<file path="src/rtl/key_stream_loader.sv">
// Serial key loader: shifts a KEY_W-bit key in LSB first, checks an even-parity
// beat, then arms a stable parallel key and releases the downstream FSM reset.
module key_stream_loader #(
  parameter int KEY_W    = 8,
  parameter int MAX_FAIL = 3
) (
  input  logic             clk,
  input  logic             rst,
  input  logic             start,
  input  logic             s_valid,
  input  logic             s_data,
  output logic             s_ready,
  output logic [KEY_W-1:0] keyinput,
  output logic             key_valid,
  output logic             fsm_rst,
  output logic             err,
  output logic             locked,
  output logic             busy
);

  localparam int CNT_W  = $clog2(KEY_W + 1);
  localparam int FAIL_W = $clog2(MAX_FAIL + 1);

  typedef enum logic [2:0] {
    S_IDLE,
    S_SHIFT,
    S_PARITY,
    S_ARMED,
    S_ERROR,
    S_LOCKED
  } state_t;

  state_t             r_state,     w_state_next;
  logic [CNT_W-1:0]   r_count,     w_count_next;
  logic [FAIL_W-1:0]  r_fail,      w_fail_next;
  logic [KEY_W-1:0]   r_shadow,    w_shadow_next;
  logic [KEY_W-1:0]   r_keyinput,  w_keyinput_next;
  logic               r_key_valid, w_key_valid_next;
  logic               r_fsm_rst,   w_fsm_rst_next;
  logic               r_err,       w_err_next;
  logic               r_locked,    w_locked_next;
  logic               r_busy,      w_busy_next;
  logic               r_s_ready,   w_s_ready_next;

  logic               w_accept;
  logic               w_parity;
  logic [KEY_W-1:0]   w_bit_mask;
  logic [FAIL_W-1:0]  w_fail_inc;

  assign w_accept   = s_valid & r_s_ready;
  assign w_parity   = (^r_shadow) ^ s_data;
  assign w_bit_mask = KEY_W'(1) << r_count;
  // Fail counter saturates so a long run of bad loads cannot wrap past MAX_FAIL.
  assign w_fail_inc = (r_fail == FAIL_W'(MAX_FAIL)) ? r_fail : r_fail + FAIL_W'(1);

  always_comb begin
    // NOTE: every next-value gets a default first so no path leaves it unassigned (no latch).
    w_state_next     = r_state;
    w_count_next     = r_count;
    w_fail_next      = r_fail;
    w_shadow_next    = r_shadow;
    w_keyinput_next  = r_keyinput;
    w_key_valid_next = r_key_valid;
    w_fsm_rst_next   = r_fsm_rst;
    w_err_next       = r_err;
    w_locked_next    = r_locked;
    w_busy_next      = r_busy;
    w_s_ready_next   = r_s_ready;

    unique case (r_state)
      S_IDLE, S_ARMED, S_ERROR: begin
        if (start) begin
          w_state_next     = S_SHIFT;
          w_count_next     = '0;
          w_shadow_next    = '0;
          w_err_next       = 1'b0;
          w_key_valid_next = 1'b0;
          w_fsm_rst_next   = 1'b1;
          w_busy_next      = 1'b1;
          w_s_ready_next   = 1'b1;
        end
      end
      S_SHIFT: begin
        if (w_accept) begin
          w_shadow_next = s_data ? (r_shadow | w_bit_mask) : r_shadow;
          w_count_next  = r_count + CNT_W'(1);
          if (r_count == CNT_W'(KEY_W - 1)) w_state_next = S_PARITY;
        end
      end
      S_PARITY: begin
        if (w_accept) begin
          w_busy_next    = 1'b0;
          w_s_ready_next = 1'b0;
          if (!w_parity) begin
            w_state_next     = S_ARMED;
            w_keyinput_next  = r_shadow;
            w_key_valid_next = 1'b1;
            w_fsm_rst_next   = 1'b0;
            w_fail_next      = '0;
          end else begin
            w_fail_next = w_fail_inc;
            w_err_next  = 1'b1;
            if (w_fail_inc == FAIL_W'(MAX_FAIL)) begin
              w_state_next  = S_LOCKED;
              w_locked_next = 1'b1;
            end else begin
              w_state_next = S_ERROR;
            end
          end
        end
      end
      S_LOCKED: ;
      default: w_state_next = S_IDLE;
    endcase
  end

  // NOTE: sequential state uses non-blocking assignments so every register sees pre-edge values.
  always_ff @(posedge clk or posedge rst) begin
    if (rst) begin
      r_state     <= S_IDLE;
      r_count     <= '0;
      r_fail      <= '0;
      r_shadow    <= '0;
      r_keyinput  <= '0;
      r_key_valid <= 1'b0;
      r_fsm_rst   <= 1'b1;
      r_err       <= 1'b0;
      r_locked    <= 1'b0;
      r_busy      <= 1'b0;
      r_s_ready   <= 1'b0;
    end else begin
      r_state     <= w_state_next;
      r_count     <= w_count_next;
      r_fail      <= w_fail_next;
      r_shadow    <= w_shadow_next;
      r_keyinput  <= w_keyinput_next;
      r_key_valid <= w_key_valid_next;
      r_fsm_rst   <= w_fsm_rst_next;
      r_err       <= w_err_next;
      r_locked    <= w_locked_next;
      r_busy      <= w_busy_next;
      r_s_ready   <= w_s_ready_next;
    end
  end

  assign s_ready   = r_s_ready;
  assign keyinput  = r_keyinput;
  assign key_valid = r_key_valid;
  assign fsm_rst   = r_fsm_rst;
  assign err       = r_err;
  assign locked    = r_locked;
  assign busy      = r_busy;

endmodule

</file>
<file path="config.mk">
export PLATFORM = ihp-sg13g2
export DESIGN_NAME = key_stream_loader
export DESIGN_NICKNAME = d
export VERILOG_FILES = /design/src/rtl/key_stream_loader.sv
export SDC_FILE = /design/constraint.sdc
export NUM_CORES = 1
export LEC_CHECK = 0
export BUFFER_PORTS_ARGS = -buffer_cell sg13g2_buf_2
export CORE_MARGIN = 20
export CORE_UTILIZATION = 52
export DETAILED_ROUTE_END_ITERATION = 10
export PLACE_DENSITY_LB_ADDON = 0.15
export SLEW_MARGIN = 5
export SYNTH_ARGS = -nofsm -noshare
export SYNTH_HDL_FRONTEND = slang
export SYNTH_SLANG_ARGS = --single-unit
</file>
<file path="constraint.sdc">
create_clock -name clk -period 1.3 [get_ports clk]
set_clock_uncertainty 0.15 [all_clocks]
set_input_delay 0.065 -clock clk [delete_from_list [all_inputs] [get_ports clk]]
set_output_delay 0.065 -clock clk [all_outputs]
set_load 0.02 [all_outputs]
</file>
# --- Word level (Yosys, flattened, before mapping) ---
# Index checks and enable logic that the tools add are counted.
word_totals:
  ff_bits: 30
  latch_bits: 0
  mem_bits_rw: 0
  rom_bits: 0
  inputBits: 5
  mem_count: 0
op_classes:
  addsub: 2
  n_mul: 0
  div_mod_pow: 0
  order_cmp: 0
  n_eq_ne: 15
  shift: 1
  mux: 29
  bitwise: 5
  n_reduce_logical: 14
ops:
  columns: ["cell", "count"]
  rows:
  - ["2-to-1 mux 8 bit", 3]
  - ["case mux 8 bit (2 select lines)", 1]
  - ["AND reduction 4 bit", 4]
  - ["2-to-1 mux 3 bit", 5]
  - ["inequality test 2 bit (second input constant)", 7]
  - ["case mux 3 bit (4 select lines)", 1]
  - ["2-to-1 mux 1 bit", 10]
  - ["AND reduction 3 bit", 3]
  - ["2-to-1 mux 4 bit", 2]
  - ["bitwise OR 8 bit", 1]
  - ["case mux 1 bit (2 select lines)", 4]
  - ["case mux 4 bit (2 select lines)", 1]
  - ["XOR reduction 8 bit", 1]
  - ["left shift 1 x 4 -> 8 bit (first input constant)", 1]
  - ["equality test 3 x 2 -> 1 bit (second input constant)", 2]
  - ["equality test 3 bit (second input constant)", 2]
  - ["AND reduction 5 bit", 1]
  - ["adder 4 x 1 -> 4 bit (second input constant)", 1]
  - ["equality test 2 bit (second input constant)", 2]
  - ["equality test 4 x 3 -> 1 bit (second input constant)", 1]
  - ["2-to-1 mux 2 bit", 2]
  - ["nonzero test 2 bit", 2]
  - ["equality test 3 x 1 -> 1 bit (second input constant)", 1]
  - ["zero test 3 bit", 1]
  - ["6 further kinds", 7]

# --- Logic depth before layout (Yosys ltp) ---
# Gate-level depths: netlist of run 1.
depth:
  word_depth: 7
  depth_mapped: 6
  depth_no_buf: 5

# --- Least setup slack after synthesis of run 1 ---
# Ideal clock, no wire load.
synth_path:
  path_type: "register to register"
  from: "register r_s_ready (netlist: s_ready)"
  to: "register r_keyinput[0] (netlist: keyinput[0])"
  setup_ps: 119
  arrival_time_ps: 1022
  t_required_ps: 1031
  path_slack_ps: 9
  path_stages_with_launch: 7
  synth_period_minus_slack_ps: 1291
  cell_sequence: "dfrbpq_1 nand2_2 or3_1 or2_1 mux2_2 buf_8 mux2_1"
synth_between:
  elab_chain_len: 2
synth_rtl:
  columns: ["element", "line", "source"]
  rows:
  - ["start: declaration", "43", "logic r_s_ready, w_s_ready_next;"]
  - ["start signal: assignment", "142", "r_s_ready <= w_s_ready_next;"]
  - ["AND 1 bit", "50", "assign w_accept = s_valid & r_s_ready;"]
  - ["AND reduction 3 bit (no line)", null, null]
  - ["end signal: assignment", "136", "r_keyinput <= w_keyinput_next;"]
  - ["end: declaration", "37", "logic [KEY_W-1:0] r_keyinput, w_keyinput_next;"]
# No other way between the ends.
# A chain may end at the register's enable or synchronous reset.

# --- Worst setup path in the final report of run 1 ---
layout_path:
  from: "register r_shadow[4]"
  to: "register r_keyinput[4] (netlist: keyinput[4])"
layout_between:
  elab_chain_len: 4
layout_rtl:
  columns: ["element", "line", "source"]
  rows:
  - ["start: declaration", "36", "logic [KEY_W-1:0] r_shadow, w_shadow_next;"]
  - ["start signal: assignment", "135", "r_shadow <= w_shadow_next;"]
  - ["XOR reduction 8 bit", "51", "assign w_parity = (^r_shadow) ^ s_data;"]
  - ["bitwise XOR 1 bit", "51", null]
  - ["inverter 1 bit (no line)", null, null]
  - ["AND reduction 3 bit (no line)", null, null]
# Parallel ways exist; a longest one is shown, timed or not.

==> results of run 1 <==
==> logic make-up (layout without fill, tap and decap cells) <==
logic type,Yosys count,count (layout),synth area share
buffers and inverters,18,82,0.0455
flip-flops,30,30,0.534
multiplexers,9,9,0.0606
AND/OR/NAND/NOR,54,54,0.175
AO/OA/AOI/OAI,37,37,0.138
XOR/XNOR,9,9,0.0475
==> layer usage <==
layer	routed length (um)	up-vias	share of wire	GRT usage
Metal2	2640	551	0.54	0.138
Metal1	-	682	-	-
Metal4	135	0	0.028	0
Metal3	2110	26	0.43	0.0862
Metal5	0	-	0	0
==> area by class of cell <==
cell class / count / area (um2) / area share
Clock buffer: 9 / 131 / 0.0386
Inverter: 12 / 65.3 / 0.0193
Clock inverter: 2 / 10.9 / 0.00322
Timing Repair Buffer: 59 / 530 / 0.157
Sequential cell: 30 / 1480 / 0.438
Multi-Input combinational cell: 109 / 1170 / 0.345
==> cell usage in the layout, fill, tap and decap left out, types with 2 or more instances in the layout <==
master,netlist,final
nor2_1,11,11
nand2b_2,1,2
xnor2_1,8,8
buf_8,1,2
and2_1,4,4
dfrbpq_2,0,6
buf_2,0,24
nand2_2,1,2
mux2_2,2,2
buf_1,5,30
a221oi_1,3,3
nand3b_1,2,2
nand3_1,7,7
inv_1,12,14
dfrbpq_1,30,24
dlygate4sd3_1,0,2
nor3_1,7,7
nand2b_1,7,6
a21o_1,7,7
nand2_1,8,7
o21ai_1,10,10
a21oi_1,16,16
buf_4,0,10
mux2_1,7,7
nor2b_1,3,3
==> final timing paths <==
path	from	to	slack, ns	cells after the start
min in group clk	s_valid	err	0.11	5
setup reg to reg	r_shadow[4]	keyinput[4]	-0.01	6
hold / removal	rst	keyinput[0]	0.009	2
hold reg to reg	locked	locked	0.13	2
max in group asynchronous	rst	keyinput[5]	0.70	3
setup / recovery	r_shadow[4]	keyinput[4]	-0.01	6
==> power groups by stage <==
stage                     Clock (mW)  Sequential (mW)  Combinational (mW)
after floorplan                    0             1.70               0.641
after global placement             0             1.70               0.934
after detailed placement           0             1.71               0.954
after CTS                      0.486             1.69                1.02
after global routing           0.529             1.72                1.20
final                          0.473             1.70                1.10
==> through the flow <==
| stage | hold slack (ns) | instance area, um2 | util |
|---|---|---|---|
| 2_1_floorplan | -0.0125 | 2750 | - |
| 3_3_place_gp | 0.0925 | 3070 | 0.623 |
| 3_5_place_dp | 0.0950 | 3070 | 0.623 |
| 4_1_cts | 0.0110 | 3270 | 0.662 |
| 5_1_grt | 0.0196 | 3380 | 0.686 |
| 6_report | 0.00907 | 3380 | 0.686 |
==> cells in the mapped netlist (all sizes together) <==
library cell	instances
and2	4
a21oi	16
nand3b	2
or2	1
nor2	11
inv	12
dfrbpq	30
a221oi	3
xor2	1
a22oi	1
buf	6
nand3	7
nand2	9
o21ai	10
a21o	7
nor3	8
xnor2	8
nor2b	3
nand2b	8
or3	1
mux2	9
==> flip-flops by register name, summed over array words and instances, names as in the netlist <==
signal and flops:
fsm_rst 1, r_count 4, s_ready 1, key_valid 1
locked 1, keyinput 8, err 1, r_shadow 8
r_state 3, r_fail 2
==> repair_timing <==
| action | 4_1_cts | 5_1_grt |
|---|---|---|
| pin swaps | 2 | 15 |
| hold buffers | 2 | 0 |
| cloned | 0 | 0 |
| resized for setup | 1 | 14 |
| hold endpoints to repair | 3 | 0 |
| setup buffers | 2 | 10 |
| setup endpoints to repair | 11 | 23 |
==> out/summary.txt, run 1 <==
GRT Total Usage = 0.0545
worst hold path class = in2async
fin crit share = 1.01
vias in the first global route = 1285
worst slew pin tran = 0.226 ns
synthesis warning total = 1
DRT Pass-1 Iters = 4
pre-CTS worst setup slack = -0.0534 ns
register area share after synthesis = 0.534
Synth Cell Area = 2750 um2
Post-DP HPWL = 3610 um
wire per inst = 22.1 um
fillcell total = 245
number of vias in the routed layout = 1259
Root Buffer = buf_4
first-pass GRT wire length = 7440 um
gr ovfl total = 0
Clk pwr share = 0.145
fin cells = 221
fin worst setup slack = -0.00980 ns
min Tclk post-route = 1.31 ns
DR vias/cell = 5.70
row cnt = 18
Max Fclk = 763 MHz
Die X = 113 um
combinational power share = 0.335
sinks on the clock net = 30
total CTS buffers = 9
max-fanout violation count = 0
RSZ-0062 raised after global routing = yes
Leakage = 115 nW
final-report setup violation count = 1
WS Path Type = reg2reg
gp weighted congestion = 0.457
ANT nets after route = 0
status = finished with violations
Mapped Cells = 157
Inserted Diodes = 0
# IOs = 19
die area = 12700 um2
drc violations = 0
largest net degree at the start of global routing = 9
delay-heaviest family, CP = XOR/XNOR gates
WL final = 4880 um
Pwr Total = 3.27 mW
P_int = 2.35 mW
1st-iter DRT viols = 88
Hold Fails Final Rpt = 0
Post-Syn Nets = 162
Post-Place Cells = 196
clock latency on the worst-skew pair = 0.21 ns
Mean Syn Cell Area = 17.5 um2
initial core utilization = 0.558
tap cell count = 0
I/O Buffers = 18
area delta synth->final = 22.9%
failing checks = negative setup slack
crit path max-delay cell type = mux2_2
CTS Buffer Depth = 2
area leader, netlist = dfrbpq_1
VDD IR max = 0.00563 V
share of cells above drive strength 1 = 0.222
Synth top area share = 0.534
crit-path cells = xnor2_1, xnor2_1, xnor2_1, mux2_2, buf_8, mux2_1
worst path arrival time = 1.25 ns
crit path max fanout = 8
top cells by area, synth = dfrbpq_1, a21oi_1, mux2_1
number of distinct library cells after synthesis = 26
WP data required = 1.24 ns
Pwr Density = 966 nW/um2
core region area = 4930 um2
initial antenna violation count = 0
CTS clk-pin slew, worst paths = 0.04 ns
CTS tree = built
final net count = 226
CP startpoint kind = register
NetSw = 920 uW
H-tree lvl count = 3
crit end category = register
register share of total power = 0.520
die height = 113 um
Buf/Inv on CP = 1
crit-path max cell delay = 0.22 ns
Slew Viols, Final = 0
final setup TNS = -0.00980 ns
Yosys reg bits = 30
cell mode on critical path = xnor2_1
max-cap viol count = 0
Slew HR = 0.910
sw frac = 0.281
Power figures use the tool's default switching activity.
==> run 2, diff against run 1 <==
Settings changed: MAX_ROUTING_LAYER set to Metal4.
==> run 2 against run 1 <==
Compared with the run above: the run still ends with negative setup slack unresolved; sequential share of layout area unchanged; cell count unchanged; worst setup slack better by 0.0093 ns; register-to-register slack about the same; critical path type unchanged.
==> out/summary.txt, run 2 (same netlist as run 1, synthesis figures left out) <==
status = finished with violations (unchanged)
failing checks = negative setup slack (unchanged)
Post-Place Cells = 196 (unchanged)
number of vias in the routed layout = 1287 (was 1259)
drc violations = 0 (unchanged)
crit-path max cell delay = 0.22 ns (about the same)
VDD IR max = 0.00564 V (was 0.00563 V)
first-pass GRT wire length = 7470 um (was 7440 um)
Metal2 Use GR = 0.138 (unchanged)
CTS Buffer Depth = 2 (unchanged)
worst path arrival time = 1.24 ns (was 1.25 ns)
Metal4 routed WL = 163 um (was 135 um)
pre-CTS worst setup slack = -0.0534 ns (unchanged)
Root Buffer = buf_4 (unchanged)
final-report setup violation count = 1 (unchanged)
fin worst setup slack = -0.000456 ns (was -0.00980 ns)
Slew Viols, Final = 0 (unchanged)
Slew HR = 0.911 (was 0.910)
RR Startpoint = r_shadow[4] (unchanged)
Metal2 Wirelength = 2560 um (was 2640 um)
most frequent cells in the layout = buf_1, dfrbpq_1, buf_2 (unchanged)
crit-path cells = xnor2_1, xnor2_1, xnor2_1, mux2_2, buf_8, mux2_1 (unchanged)
area delta synth->final = 22.9% (unchanged)
Buf/Inv on CP = 1 (unchanged)
fin cells = 221 (unchanged)
Metal3 GRT Util = 0.0862 (unchanged)
Pwr Total = 3.27 mW (about the same)
Max Fclk = 769 MHz (was 763 MHz)
share of cells above drive strength 1 = 0.222 (unchanged)
CP startpoint kind = register (unchanged)
final net count = 226 (unchanged)
RSZ-0062 raised after global routing = yes (unchanged)
sinks on the clock net = 30 (unchanged)
initial core utilization = 0.558 (unchanged)
WL final = 4830 um (was 4880 um)
cell depth of the worst flop-to-flop path = 6 (unchanged)
FF-to-FF End = keyinput[4] (unchanged)
routed wl Metal3 = 2110 um (about the same)
GR Metal4 Demand/Resource = 0 (unchanged)
wire per inst = 21.9 um (was 22.1 um)
1st-iter DRT viols = 70 (was 88)
most common cell after layout, fill and taps aside = buf_1 (unchanged)
Hold Fails Final Rpt = 0 (unchanged)
tap cell count = 0 (unchanged)
worst hold path class = in2async (unchanged)
DR vias/cell = 5.82 (was 5.70)
busiest grt layer = Metal2 (unchanged)
ANT nets after route = 0 (unchanged)
Leakage = 115 nW (unchanged)
die height = 113 um (unchanged)
row cnt = 18 (unchanged)
gr ovfl total = 0 (unchanged)
crit end category = register (unchanged)
core region area = 4930 um2 (unchanged)
Post-DP HPWL = 3610 um (unchanged)
CTS clk-pin slew, worst paths = 0.04 ns (about the same)
final std cell area, no fill = 3380 um2 (unchanged)
# IOs = 19 (unchanged)
vias in the first global route = 1295 (was 1285)
Post-DP Area = 3070 um2 (unchanged)
WP data required = 1.24 ns (about the same)
largest net degree at the start of global routing = 9 (unchanged)
CTS tree = built (unchanged)
I/O Buffers = 18 (unchanged)
total CTS buffers = 9 (unchanged)
GRT Total Usage = 0.0760 (was 0.0545)
initial antenna violation count = 0 (unchanged)
Worst R2R Setup Slack = -0.0005 ns (was -0.01 ns)
WS Path Type = reg2reg (unchanged)
Pwr Density = 965 nW/um2 (was 966 nW/um2)
min Tclk post-route = 1.30 ns (was 1.31 ns)
die area = 12700 um2 (unchanged)
max-fanout violation count = 0 (unchanged)
fin crit share = 1.00 (was 1.01)
Die X = 113 um (unchanged)
cell mode on critical path = xnor2_1 (unchanged)
delay-heaviest family, CP = XOR/XNOR gates (unchanged)
H-tree lvl count = 3 (unchanged)
DRT Pass-1 Iters = 4 (unchanged)
Inserted Diodes = 0 (unchanged)
crit path max fanout = 8 (unchanged)
max-cap viol count = 0 (unchanged)
worst slew pin tran = 0.224 ns (was 0.226 ns)
clock latency on the worst-skew pair = 0.21 ns (about the same)
gp weighted congestion = 0.562 (was 0.457)
crit path max-delay cell type = mux2_2 (unchanged)
run 2: cell counts in the layout (fill, tap and decap cells not counted):
Identical to the previous run, type by type.
run 2: area by class of cell:
cell class	instances	area, um2
clock buffer	9	131
clock inverter	2	10.9
fill	245	1550
inverter	12	65.3
multi-input combinational	109	1170
sequential	30	1480
timing repair buffer	59	530
run 2: how the worst max path moves through the flow:
stage                 from  slack [ns]          end  cells past startpoint
2_1_floorplan      s_ready       0.009  keyinput[0]                      6
3_3_place_gp   r_shadow[4]       -0.03   r_state[1]                      6
3_5_place_dp   r_shadow[4]       -0.05   r_state[1]                      6
4_1_cts        r_shadow[5]       0.001  keyinput[4]                      6
5_1_grt        r_shadow[4]       -0.06   r_state[1]                      7
6_report       r_shadow[4]     -0.0005  keyinput[4]                      6
run 2: metal layers:
layer / vias up / share of wire
Metal4: 0 / 0.034
Metal1: 684 / -
Metal3: 35 / 0.44
Metal2: 568 / 0.53
Metal5: - / 0
run 2: worst register-to-register path, stage by stage (launching register included):
cell and delay, ns:
dfrbpq_2 0.19, xnor2_1 0.13, xnor2_1 0.13, xnor2_1 0.13, mux2_2 0.22, buf_8 0.09, mux2_1 0.14
run 2: report_power, final:
group	switching (mW)	internal, mW
Combinational	0.574	0.518
Sequential	0.125	1.57
Clock	0.217	0.257
run 2: what timing repair did:
item / 4_1_cts / 5_1_grt
hold endpoints to repair: 3 / 0
setup endpoints to repair: 11 / 23
setup buffers: 2 / 10
pin swaps: 2 / 15
resized for setup: 1 / 14
hold buffers: 2 / 0
run 2: metrics by stage:
| stage | setup TNS (ns) | hold WS, ns | util |
|---|---|---|---|
| CTS | 0 | 0.0110 | 0.662 |
| global placement | -0.0261 | 0.0925 | 0.623 |
| floorplan | 0 | -0.0125 | - |
| global route | -0.631 | 0.0196 | 0.686 |
| detailed placement | -0.0939 | 0.0950 | 0.623 |
| finish | -0.000456 | 0.00699 | 0.686 |
